Note: the PDK is modified. The flow below ran on IHP SG13G2 with a modified .lib file, in which the cells' delays, pin capacitances and power were randomly rescaled. The results are therefore not those of the original IHP SG13G2. The other PDK files (.lef, .gds, wire RC) are unchanged.

==> config.mk <==
export PLATFORM = ihp-sg13g2
export DESIGN_NAME = step_ctrl
export DESIGN_NICKNAME = d
export VERILOG_FILES = /design/src/rtl/step_ctrl.sv
export SDC_FILE = /design/constraint.sdc
export NUM_CORES = 1
export LEC_CHECK = 0
export BUFFER_PORTS_ARGS = -buffer_cell sg13g2_buf_2
export CELL_PAD_IN_SITES_DETAIL_PLACEMENT = 1
export CELL_PAD_IN_SITES_GLOBAL_PLACEMENT = 2
export CORE_UTILIZATION = 40
export DETAILED_ROUTE_END_ITERATION = 7
export LIB_FILES = /design/modified/sg13g2_stdcell_typ_1p20V_25C.lib
export MAX_ROUTING_LAYER = Metal4
export PLACE_DENSITY = 0.92
export SYNTH_ARGS = -nofsm -noshare
export SYNTH_HDL_FRONTEND = slang
export SYNTH_SLANG_ARGS = --single-unit
==> constraint.sdc <==
create_clock -name clk -period 3.16 [get_ports clk]
set_input_delay 0.158 -clock clk [delete_from_list [all_inputs] [get_ports clk]]
set_output_delay 0.158 -clock clk [all_outputs]
set_load 0.01 [all_outputs]
==> src/rtl/step_ctrl.sv <==
// rtl/step_ctrl.sv - run/stop/single-step clock-enable sequencer with breakpoint
module step_ctrl #(
  parameter int DEBOUNCE_CYCLES = 250000,
  parameter int AW              = 32
) (
  input  logic          clk,
  input  logic          reset,
  input  logic          btn_run,
  input  logic          btn_step,
  input  logic [3:0]    rate_sel,
  input  logic          bp_en,
  input  logic [AW-1:0] bp_addr,
  input  logic [AW-1:0] addr,
  input  logic          fetch,
  output logic          cpu_ce,
  output logic [1:0]    state,
  output logic [31:0]   step_count,
  output logic          bp_hit
);

  typedef enum logic [1:0] {
    ST_STOP  = 2'd0,
    ST_RUN   = 2'd1,
    ST_STEP  = 2'd2,
    ST_BREAK = 2'd3
  } state_t;

  localparam int CW = (DEBOUNCE_CYCLES > 1) ? $clog2(DEBOUNCE_CYCLES) : 1;
  localparam logic [CW-1:0] CNT_LAST = CW'(DEBOUNCE_CYCLES - 1);

  // Bit 0 is the run button, bit 1 the step button throughout the button path.
  logic [1:0]    btn_raw;
  logic [1:0]    sync1;
  logic [1:0]    sync2;
  logic [1:0]    lvl;
  logic [1:0]    lvl_q;
  logic [CW-1:0] db_cnt [2];
  logic [1:0]    ev;
  logic          ev_run;
  logic          ev_step;

  state_t        st;
  logic [15:0]   div;
  logic [15:0]   rate_mask;
  logic          tick;
  logic          skip_bp;
  logic          bp_match;
  logic          issue;

  assign btn_raw = {btn_step, btn_run};

  // Two-flop synchronizer for the asynchronous buttons.
  always_ff @(posedge clk) begin
    if (reset) begin
      sync1 <= '0;
      sync2 <= '0;
    end else begin
      sync1 <= btn_raw;
      sync2 <= sync1;
    end
  end

  // Debounce: a new level must stay stable for DEBOUNCE_CYCLES cycles; any bounce back restarts the count.
  always_ff @(posedge clk) begin
    if (reset) begin
      lvl       <= '0;
      lvl_q     <= '0;
      db_cnt[0] <= '0;
      db_cnt[1] <= '0;
    end else begin
      lvl_q <= lvl;
      for (int i = 0; i < 2; i++) begin
        if (sync2[i] == lvl[i]) begin
          db_cnt[i] <= '0;
        end else if (db_cnt[i] == CNT_LAST) begin
          lvl[i]    <= sync2[i];
          db_cnt[i] <= '0;
        end else begin
          db_cnt[i] <= db_cnt[i] + 1'b1;
        end
      end
    end
  end

  assign ev      = lvl & ~lvl_q;
  assign ev_run  = ev[0];
  assign ev_step = ev[1];

  assign rate_mask = (16'd1 << rate_sel) - 16'd1;
  assign tick      = (div & rate_mask) == 16'd0;
  assign bp_match  = bp_en & fetch & (addr == bp_addr) & ~skip_bp;

  // A pulse is issued on entry to STEP (run wins over a simultaneous step) or on a non-trapping RUN tick.
  assign issue = ((st == ST_STOP || st == ST_BREAK) && ev_step && !ev_run)
              || (st == ST_RUN && !ev_run && tick && !bp_match);

  assign state  = st;
  assign bp_hit = (st == ST_BREAK);

  // Sequencer FSM with registered pulse, step counter, rate divider and breakpoint skip flag.
  always_ff @(posedge clk) begin
    if (reset) begin
      st         <= ST_STOP;
      cpu_ce     <= 1'b0;
      step_count <= '0;
      skip_bp    <= 1'b0;
      div        <= '0;
    end else begin
      cpu_ce <= issue;
      div    <= div + 16'd1;
      if (issue) begin
        step_count <= step_count + 32'd1;
      end
      // The skip survives until the resumed instruction has actually been enabled.
      if (cpu_ce) begin
        skip_bp <= 1'b0;
      end
      case (st)
        ST_STOP: begin
          if (ev_run) begin
            st  <= ST_RUN;
            div <= '0;
          end else if (ev_step) begin
            st <= ST_STEP;
          end
        end
        ST_RUN: begin
          if (ev_run) begin
            st      <= ST_STOP;
            skip_bp <= 1'b0;
          end else if (tick && bp_match) begin
            st <= ST_BREAK;
          end
        end
        ST_STEP: begin
          st      <= ST_STOP;
          skip_bp <= 1'b0;
        end
        ST_BREAK: begin
          if (ev_run) begin
            st      <= ST_RUN;
            div     <= '0;
            skip_bp <= 1'b1;
          end else if (ev_step) begin
            st <= ST_STEP;
          end
        end
        default: st <= ST_STOP;
      endcase
    end
  end

endmodule

==> ihp-sg13g2_excerpts/config.mk <==
# From ihp-sg13g2/config.mk (excerpt)
# The design's config.mk overrides what is set with ?=.
export DONT_USE_CELLS += \
sg13g2_lgcp_1 \
sg13g2_sighold \
sg13g2_slgcp_1 \
sg13g2_dfrbp_2
export MIN_ROUTING_LAYER    ?= Metal2
export MAX_ROUTING_LAYER    ?= Metal5
==> ihp-sg13g2_excerpts/tech.lef <==
# From ihp-sg13g2/lef/sg13g2_tech.lef (excerpt)
LAYER Metal2
  TYPE ROUTING ;
  DIRECTION VERTICAL ;
  PITCH 0.48 ;
  WIDTH 0.20 ;
END Metal2
LAYER Metal3
  TYPE ROUTING ;
  DIRECTION HORIZONTAL ;
  PITCH 0.42 ;
  WIDTH 0.20 ;
END Metal3
LAYER Metal4
  TYPE ROUTING ;
  DIRECTION VERTICAL ;
  PITCH 0.48 ;
  WIDTH 0.20 ;
END Metal4
LAYER Metal5
  TYPE ROUTING ;
  DIRECTION HORIZONTAL ;
  PITCH 0.42 ;
  WIDTH 0.20 ;
END Metal5
# From ihp-sg13g2/lef/sg13g2_stdcell.lef (excerpt)
SITE CoreSite
  CLASS CORE ;
  SIZE 0.48 BY 3.78 ;
END CoreSite
==> ihp-sg13g2_excerpts/setRC.tcl <==
# From ihp-sg13g2/setRC.tcl (excerpt)
# Resistance in kohm and capacitance in pF, per um of wire. Final timing uses extracted values instead.
set_layer_rc -layer Metal2 -resistance 2.53519E-03 -capacitance 1.69121E-04
set_layer_rc -layer Metal3 -resistance 1.54329E-03 -capacitance 1.82832E-04
set_layer_rc -layer Metal4 -resistance 6.31424E-04 -capacitance 1.66454E-04
set_layer_rc -layer Metal5 -resistance 6.84051E-04 -capacitance 8.57431E-05
set_wire_rc -signal -resistance 2.07259E-03 -capacitance 1.73072E-04
set_wire_rc -clock -resistance 2.48603E-03 -capacitance 1.44812E-04
==> ihp-sg13g2_excerpts/modified/cells.lib <==
/* Modified .lib (not the original IHP SG13G2 values) */
/* Excerpt of the modified library that the flow read. Cells: for some kinds of gate, the type with
   the most instances after synthesis of run 1. It also covers part of the worst setup path after
   layout of run 1. Some of that path's arcs have their delay table, with only the index points near
   the path's slews and loads. Where several tables fit an arc's edges, the slowest sets its delay;
   tables that set no delay on this path are left out. Further tables are examples, with their first
   few index points only. Other cells, attributes and tables are omitted. */
/* /design/modified/sg13g2_stdcell_typ_1p20V_25C.lib (modified) */
library (sg13g2_stdcell_typ_1p20V_25C) {
  delay_model : table_lookup;
  capacitive_load_unit (1,pf);
  leakage_power_unit : "1pW";
  time_unit : "1ns";
  voltage_unit : "1V";
  nom_voltage : 1.2;
  power_lut_template (POWER_7x7ds1) {
    variable_1 : input_transition_time;
    variable_2 : total_output_net_capacitance;
  }
  lu_table_template (TIMING_DELAY_7x7ds1) {
    variable_1 : input_net_transition;
    variable_2 : total_output_net_capacitance;
  }
  power_lut_template (passive_POWER_7x1ds1) {
    variable_1 : input_transition_time;
  }
  cell (sg13g2_a21oi_1) {
    area : 9.072;
    cell_leakage_power : 223.23;
    pin (Y) {
      direction : "output";
      function : "!((A1*A2)+B1)";
    }
    pin (A1) {
      direction : "input";
      capacitance : 0.00355643;
    }
    pin (A2) {
      direction : "input";
      capacitance : 0.0035984;
    }
    pin (B1) {
      direction : "input";
      capacitance : 0.00339638;
    }
  }
  cell (sg13g2_a22oi_1) {
    area : 10.8486;
    pin (Y) {
      direction : "output";
      function : "!((A1*A2)+(B1*B2))";
      timing () {
        related_pin : "B1";
        timing_sense : negative_unate;
        timing_type : combinational;
        when : "(A1 * !A2)";
        cell_rise (TIMING_DELAY_7x7ds1) {
          index_1 ("0.3294, 0.6408");
          index_2 ("0.0234, 0.039, 0.0648");
          values ( \
            "0.39818, 0.520688, 0.710195", \
            "0.51612, 0.664494, 0.878069" \
          );
        }
      }
    }
    pin (A1) {
      direction : "input";
      capacitance : 0.00366226;
    }
    pin (A2) {
      direction : "input";
      capacitance : 0.00365291;
    }
    pin (B1) {
      direction : "input";
      capacitance : 0.00358469;
    }
    pin (B2) {
      direction : "input";
      capacitance : 0.00355816;
    }
  }
  cell (sg13g2_and4_1) {
    area : 14.5152;
    cell_leakage_power : 136.718;
    pin (X) {
      direction : "output";
      function : "(A*B*C*D)";
      timing () {
        related_pin : "A";
        timing_sense : positive_unate;
        timing_type : combinational;
        cell_rise (TIMING_DELAY_7x7ds1) {
          index_1 ("0.0186, 0.0966");
          index_2 ("0.001, 0.0234");
          values ( \
            "0.0933021, 0.161253", \
            "0.117965, 0.186479" \
          );
        }
      }
    }
    pin (A) {
      direction : "input";
      capacitance : 0.00232237;
    }
    pin (B) {
      direction : "input";
      capacitance : 0.00244587;
    }
    pin (C) {
      direction : "input";
      capacitance : 0.00244137;
    }
    pin (D) {
      direction : "input";
      capacitance : 0.00244917;
    }
  }
  cell (sg13g2_buf_1) {
    area : 7.2576;
    cell_leakage_power : 103.698;
    pin (X) {
      direction : "output";
      function : "A";
    }
    pin (A) {
      direction : "input";
      capacitance : 0.0027387;
    }
  }
  cell (sg13g2_buf_8) {
    area : 23.5872;
    pin (X) {
      direction : "output";
      function : "A";
      timing () {
        related_pin : "A";
        timing_sense : positive_unate;
        timing_type : combinational;
        cell_rise (TIMING_DELAY_7x7ds1) {
          index_1 ("0.3294, 0.6408");
          index_2 ("0.001, 0.1872, 0.312");
          values ( \
            "0.203074, 0.309259, 0.366377", \
            "0.267807, 0.386606, 0.442795" \
          );
        }
      }
    }
    pin (A) {
      direction : "input";
      capacitance : 0.0103646;
    }
  }
  cell (sg13g2_dfrbpq_1) {
    area : 48.9888;
    cell_leakage_power : 750.459;
    pin (Q) {
      direction : "output";
      function : "IQ";
      timing () {
        related_pin : "CLK";
        timing_sense : non_unate;
        timing_type : rising_edge;
        cell_fall (TIMING_DELAY_7x7ds1) {
          index_1 ("0.0186, 0.0966");
          index_2 ("0.001, 0.0234, 0.039");
          values ( \
            "0.121885, 0.165203, 0.192547", \
            "0.151596, 0.195014, 0.222466" \
          );
        }
      }
    }
    pin (CLK) {
      direction : "input";
      capacitance : 0.00354519;
      internal_power () {
        rise_power (passive_POWER_7x1ds1) {
          index_1 ("0.0186, 0.0966, 0.174");
          values ( \
            "0.00806416, 0.00778216, 0.00780144" \
          );
        }
      }
    }
    pin (D) {
      direction : "input";
      capacitance : 0.00181711;
    }
    pin (RESET_B) {
      direction : "input";
      capacitance : 0.00651092;
    }
    ff (IQ,IQN) {
      clear : "RESET_B'";
      clocked_on : "CLK";
      next_state : "D";
    }
  }
  cell (sg13g2_inv_1) {
    area : 5.4432;
    cell_leakage_power : 122.856;
    pin (Y) {
      direction : "output";
      function : "!(A)";
      timing () {
        related_pin : "A";
        timing_sense : negative_unate;
        timing_type : combinational;
        cell_rise (TIMING_DELAY_7x7ds1) {
          index_1 ("0.0186, 0.0966, 0.174");
          index_2 ("0.001, 0.0234, 0.039");
          values ( \
            "0.0232381, 0.0959335, 0.144795", \
            "0.0450117, 0.143938, 0.194746", \
            "0.055889, 0.181964, 0.238698" \
          );
        }
      }
    }
    pin (A) {
      direction : "input";
      capacitance : 0.00341227;
    }
  }
  cell (sg13g2_mux2_1) {
    area : 18.144;
    cell_leakage_power : 487.751;
    pin (X) {
      direction : "output";
      function : "(!S*A0)+(S*A1)";
      timing () {
        related_pin : "A0";
        timing_sense : positive_unate;
        timing_type : combinational;
        cell_rise (TIMING_DELAY_7x7ds1) {
          index_1 ("0.0186, 0.0966, 0.174");
          index_2 ("0.001, 0.0234, 0.039");
          values ( \
            "0.0948702, 0.179673, 0.232977", \
            "0.137516, 0.222718, 0.276138", \
            "0.166536, 0.252811, 0.306403" \
          );
        }
      }
    }
    pin (A0) {
      direction : "input";
      capacitance : 0.00411521;
    }
    pin (A1) {
      direction : "input";
      capacitance : 0.00426922;
    }
    pin (S) {
      direction : "input";
      capacitance : 0.00747446;
    }
  }
  cell (sg13g2_nand2_1) {
    area : 7.2576;
    cell_leakage_power : 73.9335;
    pin (Y) {
      direction : "output";
      function : "!(A*B)";
    }
    pin (A) {
      direction : "input";
      capacitance : 0.00398258;
    }
    pin (B) {
      direction : "input";
      capacitance : 0.00410981;
    }
  }
  cell (sg13g2_nand4_1) {
    area : 10.8864;
    pin (Y) {
      direction : "output";
      function : "!(A*B*C*D)";
      timing () {
        related_pin : "C";
        timing_sense : negative_unate;
        timing_type : combinational;
        cell_fall (TIMING_DELAY_7x7ds1) {
          index_1 ("0.0186, 0.0966, 0.174, 0.3294");
          index_2 ("0.001, 0.0234");
          values ( \
            "0.0950276, 0.308537", \
            "0.125808, 0.344522", \
            "0.147316, 0.375804", \
            "0.179084, 0.431989" \
          );
        }
      }
    }
    pin (A) {
      direction : "input";
      capacitance : 0.00396202;
    }
    pin (B) {
      direction : "input";
      capacitance : 0.00415427;
    }
    pin (C) {
      direction : "input";
      capacitance : 0.00418012;
    }
    pin (D) {
      direction : "input";
      capacitance : 0.00413909;
    }
  }
  cell (sg13g2_nor2_1) {
    area : 7.2576;
    cell_leakage_power : 92.8743;
    pin (Y) {
      direction : "output";
      function : "!(A+B)";
      internal_power () {
        related_pin : "B";
        rise_power (POWER_7x7ds1) {
          index_1 ("0.0186, 0.0966, 0.174");
          index_2 ("0.001, 0.0234");
          values ( \
            "0.00210409, 0.00249764", \
            "0.00202551, 0.00225905", \
            "0.00217066, 0.00223821" \
          );
        }
      }
    }
    pin (A) {
      direction : "input";
      capacitance : 0.0044698;
    }
    pin (B) {
      direction : "input";
      capacitance : 0.00429102;
    }
  }
  cell (sg13g2_nor4_1) {
    area : 10.8864;
    pin (Y) {
      direction : "output";
      function : "!(A+B+C+D)";
      timing () {
        related_pin : "B";
        timing_sense : negative_unate;
        timing_type : combinational;
        cell_rise (TIMING_DELAY_7x7ds1) {
          index_1 ("0.0966, 0.174");
          index_2 ("0.001, 0.0234");
          values ( \
            "0.150999, 0.448559", \
            "0.169602, 0.471873" \
          );
        }
      }
    }
    pin (A) {
      direction : "input";
      capacitance : 0.00439052;
    }
    pin (B) {
      direction : "input";
      capacitance : 0.00441441;
    }
    pin (C) {
      direction : "input";
      capacitance : 0.00436933;
    }
    pin (D) {
      direction : "input";
      capacitance : 0.00416391;
    }
  }
  cell (sg13g2_o21ai_1) {
    area : 9.072;
    cell_leakage_power : 170.964;
    pin (Y) {
      direction : "output";
      function : "!((A1+A2)*B1)";
      timing () {
        related_pin : "A1";
        timing_sense : negative_unate;
        timing_type : combinational;
        cell_rise (TIMING_DELAY_7x7ds1) {
          index_1 ("0.0186, 0.0966");
          index_2 ("0.001, 0.0234, 0.039");
          values ( \
            "0.0561469, 0.187847, 0.278027", \
            "0.0800926, 0.215067, 0.305484" \
          );
        }
      }
    }
    pin (A1) {
      direction : "input";
      capacitance : 0.00333783;
    }
    pin (A2) {
      direction : "input";
      capacitance : 0.00330719;
    }
    pin (B1) {
      direction : "input";
      capacitance : 0.00317753;
    }
  }
  cell (sg13g2_or3_1) {
    area : 12.7008;
    cell_leakage_power : 218.242;
    pin (X) {
      direction : "output";
      function : "(A+B+C)";
      timing () {
        related_pin : "C";
        timing_sense : positive_unate;
        timing_type : combinational;
        cell_rise (TIMING_DELAY_7x7ds1) {
          index_1 ("0.174, 0.3294, 0.6408");
          index_2 ("0.001, 0.0234");
          values ( \
            "0.140812, 0.224023", \
            "0.179927, 0.267411", \
            "0.234073, 0.331431" \
          );
        }
      }
    }
    pin (A) {
      direction : "input";
      capacitance : 0.00350221;
    }
    pin (B) {
      direction : "input";
      capacitance : 0.0034123;
    }
    pin (C) {
      direction : "input";
      capacitance : 0.00324416;
    }
  }
  cell (sg13g2_tiehi) {
    area : 7.2576;
    cell_leakage_power : 104.519;
    pin (L_HI) {
      direction : "output";
      function : "1";
    }
  }
  cell (sg13g2_xnor2_1) {
    area : 14.5152;
    cell_leakage_power : 338.895;
    pin (Y) {
      direction : "output";
      function : "!(A^B)";
      timing () {
        related_pin : "A";
        timing_sense : non_unate;
        timing_type : combinational;
        cell_rise (TIMING_DELAY_7x7ds1) {
          index_1 ("0.0186, 0.0966, 0.174");
          index_2 ("0.001, 0.0234, 0.039");
          values ( \
            "0.0440608, 0.150996, 0.223841", \
            "0.0663696, 0.177052, 0.250192", \
            "0.0802282, 0.199557, 0.273329" \
          );
        }
      }
      internal_power () {
        related_pin : "B";
        rise_power (POWER_7x7ds1) {
          index_1 ("0.0186, 0.0966, 0.174");
          index_2 ("0.001, 0.0234");
          values ( \
            "0.00509098, 0.00506982", \
            "0.00487518, 0.00497608", \
            "0.00487875, 0.004985" \
          );
        }
      }
    }
    pin (A) {
      direction : "input";
      capacitance : 0.00725211;
    }
    pin (B) {
      direction : "input";
      capacitance : 0.00656392;
    }
  }
}
(results with the modified .lib)
==> After elaboration in Yosys (flattened, before gate mapping) <==
Memories as Yosys holds them, arrays and structs flattened.
Index checks and enable logic that the tools add are counted.
{ "word_totals": {"regBits": 60, "ramBits": 36, "in_bits": 74, "out_inout_bits": 36, "word_cells": 99, "memories": 1} }
{ "mem_list": {"columns": ["name", "words", "width", "read_ports", "rd_ports_with_merged_regs", "wr", "line_no", "text"], "rows": [
  ["db_cnt", 2, 18, 2, 0, 2, "37", "logic [CW-1:0] db_cnt [2];"]
]} }
{ "op_classes": {"add_sub_neg": 5, "n_eq_ne": 10, "shift": 1, "n_mux": 41, "bitwise_logic": 15, "n_reduce_logical": 16} }
{ "op_table": {"columns": ["op", "count"], "rows": [
  ["two-way mux 18 bit", 6],
  ["adder 18 x 1 -> 18 bit, second input constant", 2],
  ["equality test 18 bit, second input constant", 2],
  ["adder 32 x 1 -> 32 bit, second input constant", 1],
  ["equality test 32 bit", 1],
  ["two-way mux 16 bit", 2],
  ["two-way mux 1 bit", 27],
  ["adder 16 x 1 -> 16 bit, second input constant", 1],
  ["AND 16 bit", 1],
  ["zero test 16 bit", 1],
  ["<< shifter 1 x 4 -> 16 bit, first input constant", 1],
  ["subtractor 16 x 1 -> 16 bit, second input constant", 1],
  ["two-way mux 2 bit", 4],
  ["logical AND 1 bit", 6],
  ["OR 1 bit", 6],
  ["case mux 2 bit (3 select lines)", 1],
  ["AND reduction 2 bit", 3],
  ["equality test 2 bit, second input constant", 2],
  ["AND 1 bit", 3],
  ["inequality test 3 x 1 -> 1 bit, second input constant", 1],
  ["inequality test 3 x 2 -> 1 bit, second input constant", 1],
  ["NOT 1 bit", 3],
  ["case mux 1 bit (3 select lines)", 1],
  ["AND 2 bit", 1],
  ["other kinds (7)", 10]
]} }

==> Depth between registers and ports, before layout <==
Gate-level depths: netlist of run 1.
{ "depth": {"depth_word": 8, "ltp_mapped": 10} }

==> Worst setup path after synthesis of run 1 <==
OpenSTA, ideal clock, no wires.
{ "synth_path": {"kind": "register to register", "from": "register step_count[8]", "to": "register step_count[31]", "setup_ns": 0.099, "arrival_time_ns": 1.877, "required_ns": 3.061, "slack_ns": 1.184, "path_stages_with_launch": 11, "n_path_buf": 3, "cell_sequence": "dfrbpq_1 > and4_1 > nand4_1 > or3_1 > buf_4 > or2_1 > buf_4 > or3_1 > buf_4 > nor4_2 > mux2_1"} }
{ "synth_between": {"elab_chain_len": 1} }
{ "synth_rtl": {"columns": ["element", "line_no", "text"], "rows": [
  ["start, declared", "17", "output logic [31:0] step_count,"],
  ["start signal, assigned", "112", "step_count <= step_count + 32'd1;"],
  ["adder 32 x 1 -> 32 bit", "112", null]
]} }
No other way between the ends.
A chain may end at the register's enable or synchronous reset.

==> Worst setup path in the final report of run 1 <==
{ "layout_path": {"from": "register skip_bp", "to": "register step_count[5]"} }
{ "layout_between": {"elab_chain_len": 5} }
{ "layout_rtl": {"columns": ["element", "line_no", "text"], "rows": [
  ["start, declared", "46", "logic skip_bp;"],
  ["start signal, assigned", "106", "skip_bp <= 1'b0;"],
  ["start signal, assigned", "116", "skip_bp <= 1'b0;"],
  ["start signal, assigned", "130", "skip_bp <= 1'b0;"],
  ["NOT 1 bit", "91", "assign bp_match = bp_en & fetch & (addr == bp_addr) & ~skip_bp;"],
  ["AND 1 bit", "91", null],
  ["zero test 1 bit", "95", "|| (st == ST_RUN && !ev_run && tick && !bp_match);"],
  ["logical AND 1 bit", "95", null],
  ["logical OR 1 bit", "95", null]
]} }
No other way between the ends.

==> The excerpt's cells in the synthesized netlist of run 1 <==
{ "synth_cells_by_type": {"columns": ["cell_type", "count", "total_area_um2"], "rows": [
  ["nor2_1", 104, 754.8],
  ["dfrbpq_1", 95, 4653.9],
  ["xnor2_1", 56, 812.9],
  ["inv_1", 34, 185.1],
  ["nand2_1", 32, 232.2],
  ["mux2_1", 24, 435.5],
  ["buf_1", 22, 159.7],
  ["nor4_1", 21, 228.6],
  ["nand4_1", 14, 152.4],
  ["a21oi_1", 14, 127.0],
  ["o21ai_1", 11, 99.8],
  ["or3_1", 9, 114.3],
  ["and4_1", 8, 116.1],
  ["a22oi_1", 5, 54.2],
  ["buf_8", 1, 23.6],
  ["tiehi", 1, 7.3],
  ["types not in the excerpt (16)", 129, 1467.8],
  ["total", 580, 9625.2]
]} }

==> Slew, load and delay along the final worst setup path of run 1 <==
Extracted parasitics: loads include the wires, and delays are computed at the effective capacitance, not at the whole load.
{ "layout_path_start": {"kind": "register to register", "launch_clock_arrival_ns": 0.4470} }
{ "layout_path_arcs": {"columns": ["cell_type", "pins", "edge_in_out", "input_wire_delay_ns", "in_slew_ns", "output_load_pF", "arc_delay_ns", "out_arrival_ns"], "rows": [
  ["dfrbpq_1", "CLK->Q", "rise->fall", 0.0000, 0.0438, 0.0038, 0.1370, 0.5839],
  ["inv_1", "A->Y", "fall->rise", 0.0000, 0.0174, 0.0126, 0.0602, 0.6441],
  ["nand4_1", "C->Y", "rise->fall", 0.0001, 0.0640, 0.0050, 0.1519, 0.7961],
  ["nor4_1", "B->Y", "fall->rise", 0.0000, 0.1146, 0.0069, 0.2341, 1.0302],
  ["nand4_1", "C->Y", "rise->fall", 0.0001, 0.2017, 0.0218, 0.3688, 1.3991],
  ["a22oi_1", "B1->Y", "fall->rise", 0.0005, 0.3433, 0.0466, 0.5824, 1.9819],
  ["buf_8", "A->X", "rise->rise", 0.0020, 0.5413, 0.0390, 0.2704, 2.2543],
  ["buf_1", "A->X", "rise->rise", 0.0006, 0.0696, 0.0348, 0.2235, 2.4784],
  ["or3_1", "C->X", "rise->rise", 0.0001, 0.1946, 0.0074, 0.1700, 2.6485],
  ["a21oi_1", "A2->Y", "rise->fall", 0.0001, 0.0544, 0.0056, 0.0958, 2.7444]
]} }
{ "layout_capture": {"arrival_time_ns": 2.7444, "required_ns": 3.4998, "slack_ns": 0.7554} }

(results with the modified .lib)
==> flow_metrics.env, run 1 <==
export IMPL_run_status="complete, but fails checks"
export IMPL_violations="fanout limit"
export IMPL_reg2reg_from="skip_bp"
export IMPL_grt_pass1_vias=4629
export IMPL_root_buffer="buf_8"
export IMPL_synth_area_top_cells="dfrbpq_1 48%, xnor2_1 8.4%, nor2_1 7.8%"
export IMPL_clk_pin_slew_ps=50
export IMPL_cts_buffers=17
export IMPL_synth_cell_types=32
export IMPL_clockBufferDepth=2
export IMPL_crit_type="reg2reg"
export IMPL_synth_top_cell_area_share=0.484
export IMPL_gr_total_overflow=0
export IMPL_dp_hpwl_um=15100
export IMPL_hold_start="reset"
export IMPL_rr_worst_depth=9
export IMPL_grtUsageTotal=0.0983
export IMPL_yosysTopAreaCell="dfrbpq_1"
export IMPL_power_leakage_nw=1170
export IMPL_grt_max_degree=17
export IMPL_avgSynthCellArea_sq_um=16.6
export IMPL_metal3WireLength_um=8060
export IMPL_setup_viol=0
export IMPL_slew_headroom=0.784
export IMPL_cap_violations=0
export IMPL_ys_seq_area_frac=0.484
export IMPL_min_period_over_period=0.761
export IMPL_synth_most_common_cell="nor2_1"
export IMPL_htreeDepth=4
export IMPL_hp_class="in2reg"
export IMPL_grt_pass1_wl_um=30100
export IMPL_timing_setup_tns_ps=0
export IMPL_clock_sinks=95
export IMPL_drtIter0Drc=226
export IMPL_wl_um=18500
export IMPL_drv_slew=0
export IMPL_hold_viol=0
export IMPL_rsz0062_at_grt="false"
export IMPL_synth_seq_cells=95
export IMPL_cp_startpoint="skip_bp"
export IMPL_start_kind="flop"
export IMPL_clk_latency_ps=450
export IMPL_vdd_ir_drop_max_uv=4030
export IMPL_antenna_cells_inserted=0
export IMPL_routed_via_density=5.29
export IMPL_synth_common_cells="104 x nor2_1, 95 x dfrbpq_1, 56 x xnor2_1"
export IMPL_firstDrtPassIters=4
export IMPL_die_h_um=190
export IMPL_critical_path_max_fanout=8
export IMPL_fp_row_count=40
export IMPL_period_needed_ps=2400
export IMPL_drv_fanout=1
export IMPL_postCtsSetupBuffers=0
export IMPL_ys_warn_count=1
export IMPL_cts_tree="built"
export IMPL_crit_arrival_ps=2740
export IMPL_multi_input_area_sq_mm=0.00448
export IMPL_worstSetupEndpointType="flop"
export IMPL_gp_congestion=0.683
export IMPL_syn_area_sq_mm=0.00963
export IMPL_nWellTaps=0
export IMPL_fmax_mhz=416
export IMPL_crit_required_ps=3500
export IMPL_vias=4202
export IMPL_initial_core_util=0.412
export IMPL_antenna_left=0
export IMPL_metal4_length_um=105
export IMPL_final_seq_area_sq_mm=0.00465
export IMPL_finalNetCount=869
export IMPL_synthCells=580
export IMPL_worst_slew_pin_slew_ps=541
export IMPL_min_path_cells=3
export IMPL_coreArea_sq_mm=0.0234
export IMPL_die_x_um=190
export IMPL_io_pins=110
export IMPL_pwr_density_cell_mw_per_mm2=206
export IMPL_die_area_sq_mm=0.0361
export IMPL_area_growth_pct=24.4
export IMPL_routedLengthmetal2_um=10400
export IMPL_n_fill_cell=1621
export IMPL_drc=0
export IMPL_io_buffers=109
export IMPL_drive_gt1_frac=0.171
export IMPL_yosys_most_used_dff="dfrbpq_1"
export IMPL_hold_worst_slack_ps=93.0
export IMPL_finClkSkew_ps=5.81
export IMPL_cts_resized=0
export IMPL_wl_per_cell_um=23.4
export IMPL_antenna_found_initial=0
path summary, 6_finish.rpt:
check	to	slack [ps]
max	step_count[5]	760
min	step_count[8]	90
max reg2reg	step_count[5]	760
min reg2reg	sync2[1]	230
logic make-up after synthesis:
logic type	share of synthesized area
simple gates	0.260
flops	0.484
xor+xnor	0.125
buf+inv	0.0501
compound gates	0.0350
mux	0.0452
other cells	0.000754
metal layers:
metal	vias up	global-route usage	part of all wire
Metal4	0	0	0.0057
Metal1	2333	-	-
Metal2	1843	0.185	0.56
Metal3	26	0.107	0.43
Metal5	-	-	0
worst max-delay path, stage by stage, from the launching register on:
cell and delay (ps):
dfrbpq_1 140, inv_1 60, nand4_1 150, nor4_1 230
nand4_1 370, a22oi_1 580, buf_8 270, buf_1 220
or3_1 170, a21oi_1 100
repair_timing:
item                                   in CTS  in global routing
endpoints found under the hold margin       2                  0
setup endpoints to repair                   0                  0
hold buffers                                2                  0
registers in the layout, indices dropped and copies added (netlist names):
signal	cells
cpu_ce	1
db_cnt	36
div	15
lvl	2
lvl_q	2
skip_bp	1
state	2
step_count	32
sync1	2
sync2	2
cell usage in the layout (no fill, tap or decap), drive strengths merged:
master,synthesis,routed
buf,32,149
nor2,104,104
dfrbpq,95,95
tiehi,1,95
xnor2,56,56
inv,34,35
nand2,32,32
xor2,27,27
nor4,26,26
nor2b,25,25
mux2,24,24
nand3,20,20
nor3,17,17
nand4,14,14
a21oi,14,14
o21ai,11,11
or3,9,9
and4,8,8
and2,7,7
nand2b,7,7
or2,5,5
a22oi,5,5
a221oi,3,3
dlygate4sd3,0,2
or4,1,1
nand3b,1,1
and3,1,1
a21o,1,1
through the flow:
stage	setup slack (ps)	area (sq um)	total power, mW	util	cells
floorplan	1180	10300	1.27	-	674
global placement	726	11200	1.31	0.479	774
detailed placement	532	11200	1.32	0.479	774
CTS	680	12000	2.49	0.512	794
global route	504	12000	2.55	0.512	794
finish	755	12000	2.47	0.512	794
layout make-up:
class                           count  share of cell area
Timing Repair Buffer              134               0.101
Clock buffer                       17              0.0626
Sequential cell                    95               0.389
Multi-Input combinational cell    418               0.374
Inverter                           34              0.0155
Clock inverter                      1            0.000455
Tie cell                           95              0.0576
power breakdown:
| group | switching (mW) | internal [mW] |
|---|---|---|
| clock | 0.415 | 0.744 |
| sequential | 0.00550 | 1.19 |
| combinational | 0.0701 | 0.0431 |
| total | 0.490 | 1.97 |
(Power assumes the default switching activity.)
==> run 2: changes to the inputs <==
--- a/config.mk
+++ b/config.mk
@@ -8,11 +8,11 @@
 export BUFFER_PORTS_ARGS = -buffer_cell sg13g2_buf_2
 export CELL_PAD_IN_SITES_DETAIL_PLACEMENT = 1
 export CELL_PAD_IN_SITES_GLOBAL_PLACEMENT = 2
-export CORE_UTILIZATION = 40
+export CORE_UTILIZATION = 33
 export DETAILED_ROUTE_END_ITERATION = 7
 export LIB_FILES = /design/modified/sg13g2_stdcell_typ_1p20V_25C.lib
 export MAX_ROUTING_LAYER = Metal4
-export PLACE_DENSITY = 0.92
+export PLACE_DENSITY = 0.81
 export SYNTH_ARGS = -nofsm -noshare
 export SYNTH_HDL_FRONTEND = slang
 export SYNTH_SLANG_ARGS = --single-unit
==> constraint.sdc (replaced) <==
create_clock -name clk -period 2.21 [get_ports clk]
set_input_delay 0.1105 -clock clk [delete_from_list [all_inputs] [get_ports clk]]
set_output_delay 0.1105 -clock clk [all_outputs]
set_load 0.01 [all_outputs]
(results with the modified .lib)
==> flow_metrics.env, run 2 (same netlist as run 1, synthesis figures left out) <==
export IMPL_run_status="complete, but fails checks"
export IMPL_violations="fanout limit"
export IMPL_cts_tree="built"
export IMPL_largest_reg_flops=36
export IMPL_rr_worst_depth=9
export IMPL_largest_registers="db_cnt x36, step_count x32, div x15"
export IMPL_wl_per_cell_um=23.5
export IMPL_coreArea_sq_mm=0.0283
export IMPL_grt_pass1_vias=4702
export IMPL_setup_ws_ps=170
export IMPL_crit_arrival_ps=2400
export IMPL_start_kind="flop"
export IMPL_crit_type="reg2reg"
export IMPL_crit_end="step_count[19]"
export IMPL_power_mw=3.54
export IMPL_firstDrtPassIters=4
export IMPL_top_register="db_cnt"
export IMPL_fmax_mhz=490
export IMPL_antenna_cells_inserted=0
export IMPL_drc=0
export IMPL_hold_start="reset"
export IMPL_reg2reg_from="div[11]"
export IMPL_vdd_ir_drop_max_uv=14300
export IMPL_grt_max_degree=17
export IMPL_worstSetupEndpointType="flop"
export IMPL_dp_hpwl_um=15200
export IMPL_finalNetCount=880
export IMPL_worst_slew_pin_slew_ps=418
export IMPL_htreeDepth=4
export IMPL_area_growth_pct=26.7
export IMPL_slew_headroom=0.833
export IMPL_die_h_um=206
export IMPL_hp_class="in2reg"
export IMPL_final_cell_mix="114 x buf_2, 104 x nor2_1, 95 x dfrbpq_1, 95 x tiehi, 56 x xnor2_1"
export IMPL_drive_gt1_frac=0.190
export IMPL_hold_viol=0
export IMPL_period_needed_ps=2040
export IMPL_crit_required_ps=2570
export IMPL_die_area_sq_mm=0.0423
export IMPL_drv_fanout=1
export IMPL_cap_violations=0
export IMPL_grt_pass1_wl_um=30200
export IMPL_r2r_end="step_count[19]"
export IMPL_layout_commonest_cell="buf_2"
export IMPL_clk_pin_slew_ps=50
export IMPL_io_buffers=109
export IMPL_n_fill_cell=1958
export IMPL_wl_um=18900
export IMPL_hold_worst_slack_ps=45.2
export IMPL_root_buffer="buf_8"
export IMPL_vias=4226
export IMPL_antenna_found_initial=0
export IMPL_cts_buffers=17
export IMPL_initial_core_util=0.340
export IMPL_pre_cts_ws_ps=-20.0
export IMPL_final_cells=805
export IMPL_dp_cells=782
export IMPL_antenna_left=0
export IMPL_r2r_setup_slack_ps=170
export IMPL_setup_viol=0
export IMPL_min_period_over_period=0.923
export IMPL_drv_slew=0
export IMPL_power_leakage_nw=1720
export IMPL_placed_area_sq_mm=0.0113
export IMPL_gr_total_overflow=0
export IMPL_fp_row_count=44
export IMPL_critical_path_max_fanout=7
export IMPL_grtUsageTotal=0.0846
export IMPL_clock_sinks=95
export IMPL_cp_startpoint="div[11]"
export IMPL_routed_via_density=5.25
export IMPL_gp_congestion=0.662
export IMPL_pwr_density_cell_mw_per_mm2=290
export IMPL_clockBufferDepth=2
export IMPL_drtIter0Drc=134
export IMPL_finClkSkew_ps=7.20
export IMPL_fin_area_sq_mm=0.0122
export IMPL_nWellTaps=0
export IMPL_die_x_um=206
export IMPL_clk_latency_ps=450
export IMPL_io_pins=110
run 2: cell count changes in the layout (fill, tap and decap cells not counted):
cell,previous run,this run
buf_8,2,3
buf_2,110,114
nor4_1,21,11
buf_1,21,26
nor4_2,5,15
nor3_1,14,13
buf_4,0,1
nor3_2,3,4
run 2: what timing repair did:
item / CTS / global route
hold endpoints to repair: 2 / 0
setup endpoints to repair: 0 / 29
gates resized for setup: 0 / 11
setup buffers: 0 / 3
hold buffers: 2 / 0
run 2: cell type report:
cell class                      count  area (sq um)  area share
Clock buffer                       17           749      0.0614
Clock inverter                      1          5.44    0.000446
Multi-Input combinational cell    418          4600       0.377
Inverter                           34           185      0.0152
Timing Repair Buffer              145          1320       0.108
Sequential cell                    95          4650       0.382
Tie cell                           95           689      0.0565
run 2: worst min path at each step:
stage	to	slack, ps	depth (start not counted)
finish	step_count[8]	50	3
global route	step_count[8]	50	3
CTS	step_count[8]	30	3
detailed placement	sync2[0]	220	1
global placement	sync2[0]	220	1
floorplan	sync1[0]	200	1
run 2: per-stage QoR:
stage	utilization	TNS (ps)
global placement	0.398	0
detailed placement	0.398	-50.8
finish	0.430	0
CTS	0.425	0
global route	0.430	-8.51
floorplan	-	0
run 2: where the power goes:
part           internal (mW)  switching (mW)
Combinational         0.0616           0.102
Clock                   1.06           0.602
Sequential              1.70         0.00761
Total                   2.82           0.712
run 2: worst max-delay path: stages (launching register included):
cell and delay (ps):
dfrbpq_1 200, nor2_1 110, a221oi_1 140, or4_1 260
a221oi_1 200, a22oi_1 190, buf_8 180, buf_1 210
nor4_2 220, mux2_1 250
run 2: routing by layer:
metal / GRT usage / vias to the layer above / wire length (um)
Metal5: - / - / 0
Metal1: - / 2361 / -
Metal2: 0.154 / 1841 / 10400
Metal3: 0.0967 / 24 / 8470
Metal4: 0 / 0 / 107
==> run 3: changes to the inputs <==
--- a/config.mk
+++ b/config.mk
@@ -5,10 +5,11 @@
 export SDC_FILE = /design/constraint.sdc
 export NUM_CORES = 1
 export LEC_CHECK = 0
+export ABC_AREA = 1
 export BUFFER_PORTS_ARGS = -buffer_cell sg13g2_buf_2
 export CELL_PAD_IN_SITES_DETAIL_PLACEMENT = 1
 export CELL_PAD_IN_SITES_GLOBAL_PLACEMENT = 2
-export CORE_UTILIZATION = 33
+export CORE_UTILIZATION = 32
 export DETAILED_ROUTE_END_ITERATION = 7
 export LIB_FILES = /design/modified/sg13g2_stdcell_typ_1p20V_25C.lib
 export MAX_ROUTING_LAYER = Metal4
(results with the modified .lib)
==> flow_metrics.env, run 3 <==
export IMPL_ys_warn_count=1
export IMPL_area_growth_pct=32.6
export IMPL_worstSetupEndpointType="flop"
export IMPL_clk_latency_ps=450
export IMPL_hold_viol=0
export IMPL_finalNetCount=981
export IMPL_io_pins=110
export IMPL_antenna_found_initial=0
export IMPL_drv_fanout=1
export IMPL_gr_total_overflow=0
export IMPL_synth_common_cells="95 x dfrbpq_1, 92 x nor2_1, 84 x inv_1"
export IMPL_crit_required_ps=2560
export IMPL_synth_top_cell_area_share=0.503
export IMPL_clk_pin_slew_ps=50
export IMPL_power_mw=3.53
export IMPL_root_buffer="buf_8"
export IMPL_syn_area_sq_mm=0.00925
export IMPL_rr_worst_depth=20
export IMPL_critical_path_slowest_cell="dfrbpq_2"
export IMPL_cp_common_cell="buf_1"
export IMPL_vdd_ir_drop_max_uv=4940
export IMPL_min_period_over_period=1.02
export IMPL_grtUsageTotal=0.0847
export IMPL_synth_area_top_cells="dfrbpq_1 50%, nor2_1 7.2%, nor3_1 6.2%"
export IMPL_largest_reg_flops=36
export IMPL_io_buffers=109
export IMPL_cts_tree="built"
export IMPL_gp_congestion=0.695
export IMPL_grt_pass1_wl_um=29500
export IMPL_critical_path_top_delay_family="buffers and inverters"
export IMPL_synthCells=607
export IMPL_cp_depth=20
export IMPL_vias=4531
export IMPL_firstDrtPassIters=4
export IMPL_fmax_mhz=442
export IMPL_period_needed_ps=2260
export IMPL_fp_row_count=44
export IMPL_violations="fanout limit, setup timing"
export IMPL_crit_arrival_ps=2610
export IMPL_clockBufferDepth=2
export IMPL_routed_via_density=5.00
export IMPL_clock_sinks=95
export IMPL_avgSynthCellArea_sq_um=15.2
export IMPL_synth_seq_cells=95
export IMPL_critical_path_cell_chain="buf_1 -> buf_1 -> buf_1 -> buf_1 -> buf_1 -> buf_1 -> buf_1 -> buf_1 -> buf_1 -> buf_1 -> buf_1 -> buf_1 -> buf_1 -> buf_1 -> buf_1 -> buf_1 -> buf_1 -> buf_1 -> nor2_1 -> nor3_1"
export IMPL_critical_path_max_fanout=4
export IMPL_synth_cell_types=34
export IMPL_drive_gt1_frac=0.225
export IMPL_crit_type="reg2reg"
export IMPL_layout_commonest_cell="buf_2"
export IMPL_cts_buffers=17
export IMPL_grt_pass1_vias=4586
export IMPL_setup_viol=1
export IMPL_die_area_sq_mm=0.0420
export IMPL_largest_registers="db_cnt x36, step_count x32, div x15"
export IMPL_power_leakage_nw=1650
export IMPL_hp_class="in2reg"
export IMPL_pwr_density_cell_mw_per_mm2=288
export IMPL_yosys_most_used_dff="dfrbpq_1"
export IMPL_start_kind="flop"
export IMPL_setup_ws_ps=-50.0
export IMPL_wl_um=19700
export IMPL_yosysTopAreaCell="dfrbpq_1"
export IMPL_finClkSkew_ps=6.29
export IMPL_run_status="complete, but fails checks"
export IMPL_initial_core_util=0.328
export IMPL_die_h_um=205
export IMPL_min_path_cells=4
export IMPL_max_stage_delay_ps=170
export IMPL_slew_headroom=0.828
export IMPL_antenna_cells_inserted=0
export IMPL_cap_violations=0
export IMPL_drv_slew=0
export IMPL_drc=0
export IMPL_cp_num_buf_inv=18
export IMPL_coreArea_sq_mm=0.0282
export IMPL_htreeDepth=4
export IMPL_grt_max_degree=17
export IMPL_wl_per_cell_um=21.8
export IMPL_worst_slew_pin_slew_ps=431
export IMPL_drtIter0Drc=207
export IMPL_hold_worst_slack_ps=98.0
export IMPL_top_register="db_cnt"
export IMPL_nWellTaps=0
export IMPL_antenna_left=0
export IMPL_synth_most_common_cell="dfrbpq_1"
export IMPL_dp_hpwl_um=15100
export IMPL_final_cell_mix="110 x buf_2, 95 x tiehi, 90 x nor2_1"
export IMPL_ys_seq_area_frac=0.503
export IMPL_rsz0062_at_grt="true"
export IMPL_die_x_um=205
[run 3: changes by cell type after synthesis, sizes merged, moves of 11 or more]
cell / previous run / this run
inv: 34 / 97
nor2b: 25 / 14
buf: 32 / 15
nor3: 17 / 64
and2: 7 / 20
xor2: 27 / 16
nor4: 26 / 8
nand2: 32 / 53
mux2: 24 / 0
o21ai: 11 / 37
xnor2: 56 / 21
[run 3: logic make-up after synthesis]
| group | count (synthesis) | synth area share |
|---|---|---|
| AND/OR/NAND/NOR | 311 | 0.304 |
| buffers and inverters | 112 | 0.0832 |
| flip-flops | 95 | 0.503 |
| AO/OA/AOI/OAI | 51 | 0.0508 |
| XOR/XNOR | 37 | 0.0581 |
| other | 1 | 0.000785 |
[run 3: worst min-delay path, stage by stage]
cell	delay, ps
buf_2	120
inv_1	180
o21ai_1	60
a21oi_1	40
[run 3: per-stage QoR]
stage,TNS (ps),utilization,std cells,setup WS [ps],cell area [sq um]
after detailed placement,-76.8,0.387,814,-37.7,10900
after floorplan,0,-,701,115,9930
after global placement,0,0.387,814,63.3,10900
after global routing,-921,0.435,906,-253,12300
final,-50.0,0.435,906,-50.0,12300
after CTS,-4.66,0.417,840,-4.66,11700
[run 3: what timing repair did]
item,in CTS,in global routing
hold endpoints to repair,6,0
pin swaps,2,22
hold buffers,4,0
resized for setup,0,16
setup buffers,4,66
setup endpoints to repair,3,16
[run 3: worst paths after layout]
check,start,slack [ps],endpoint
setup / recovery,div[5],-50,div[5]
hold / removal,reset,100,state[0]
setup reg to reg,div[5],-50,div[5]
hold reg to reg,sync1[0],220,sync2[0]
[run 3: cell type report]
cell class / count / area (sq um)
inverter: 97 / 597
tie: 95 / 689
fill: 2050 / 15900
multi-input combinational: 399 / 3840
clock buffer: 17 / 749
clock inverter: 1 / 5.44
sequential: 95 / 4660
timing repair buffer: 202 / 1720
[run 3: report_power, final]
part | switching, mW | internal [mW]
clock network | 0.604 | 1.06
logic | 0.0964 | 0.0644
registers | 0.00397 | 1.70
total | 0.704 | 2.83
[run 3: metal layers]
| metal | track usage | wire length [um] | part of all wire |
|---|---|---|---|
| Metal2 | 0.168 | 12300 | 0.62 |
| Metal3 | 0.0855 | 7280 | 0.37 |
| Metal4 | 0 | 157 | 0.0080 |
| Metal5 | - | 0 | 0 |
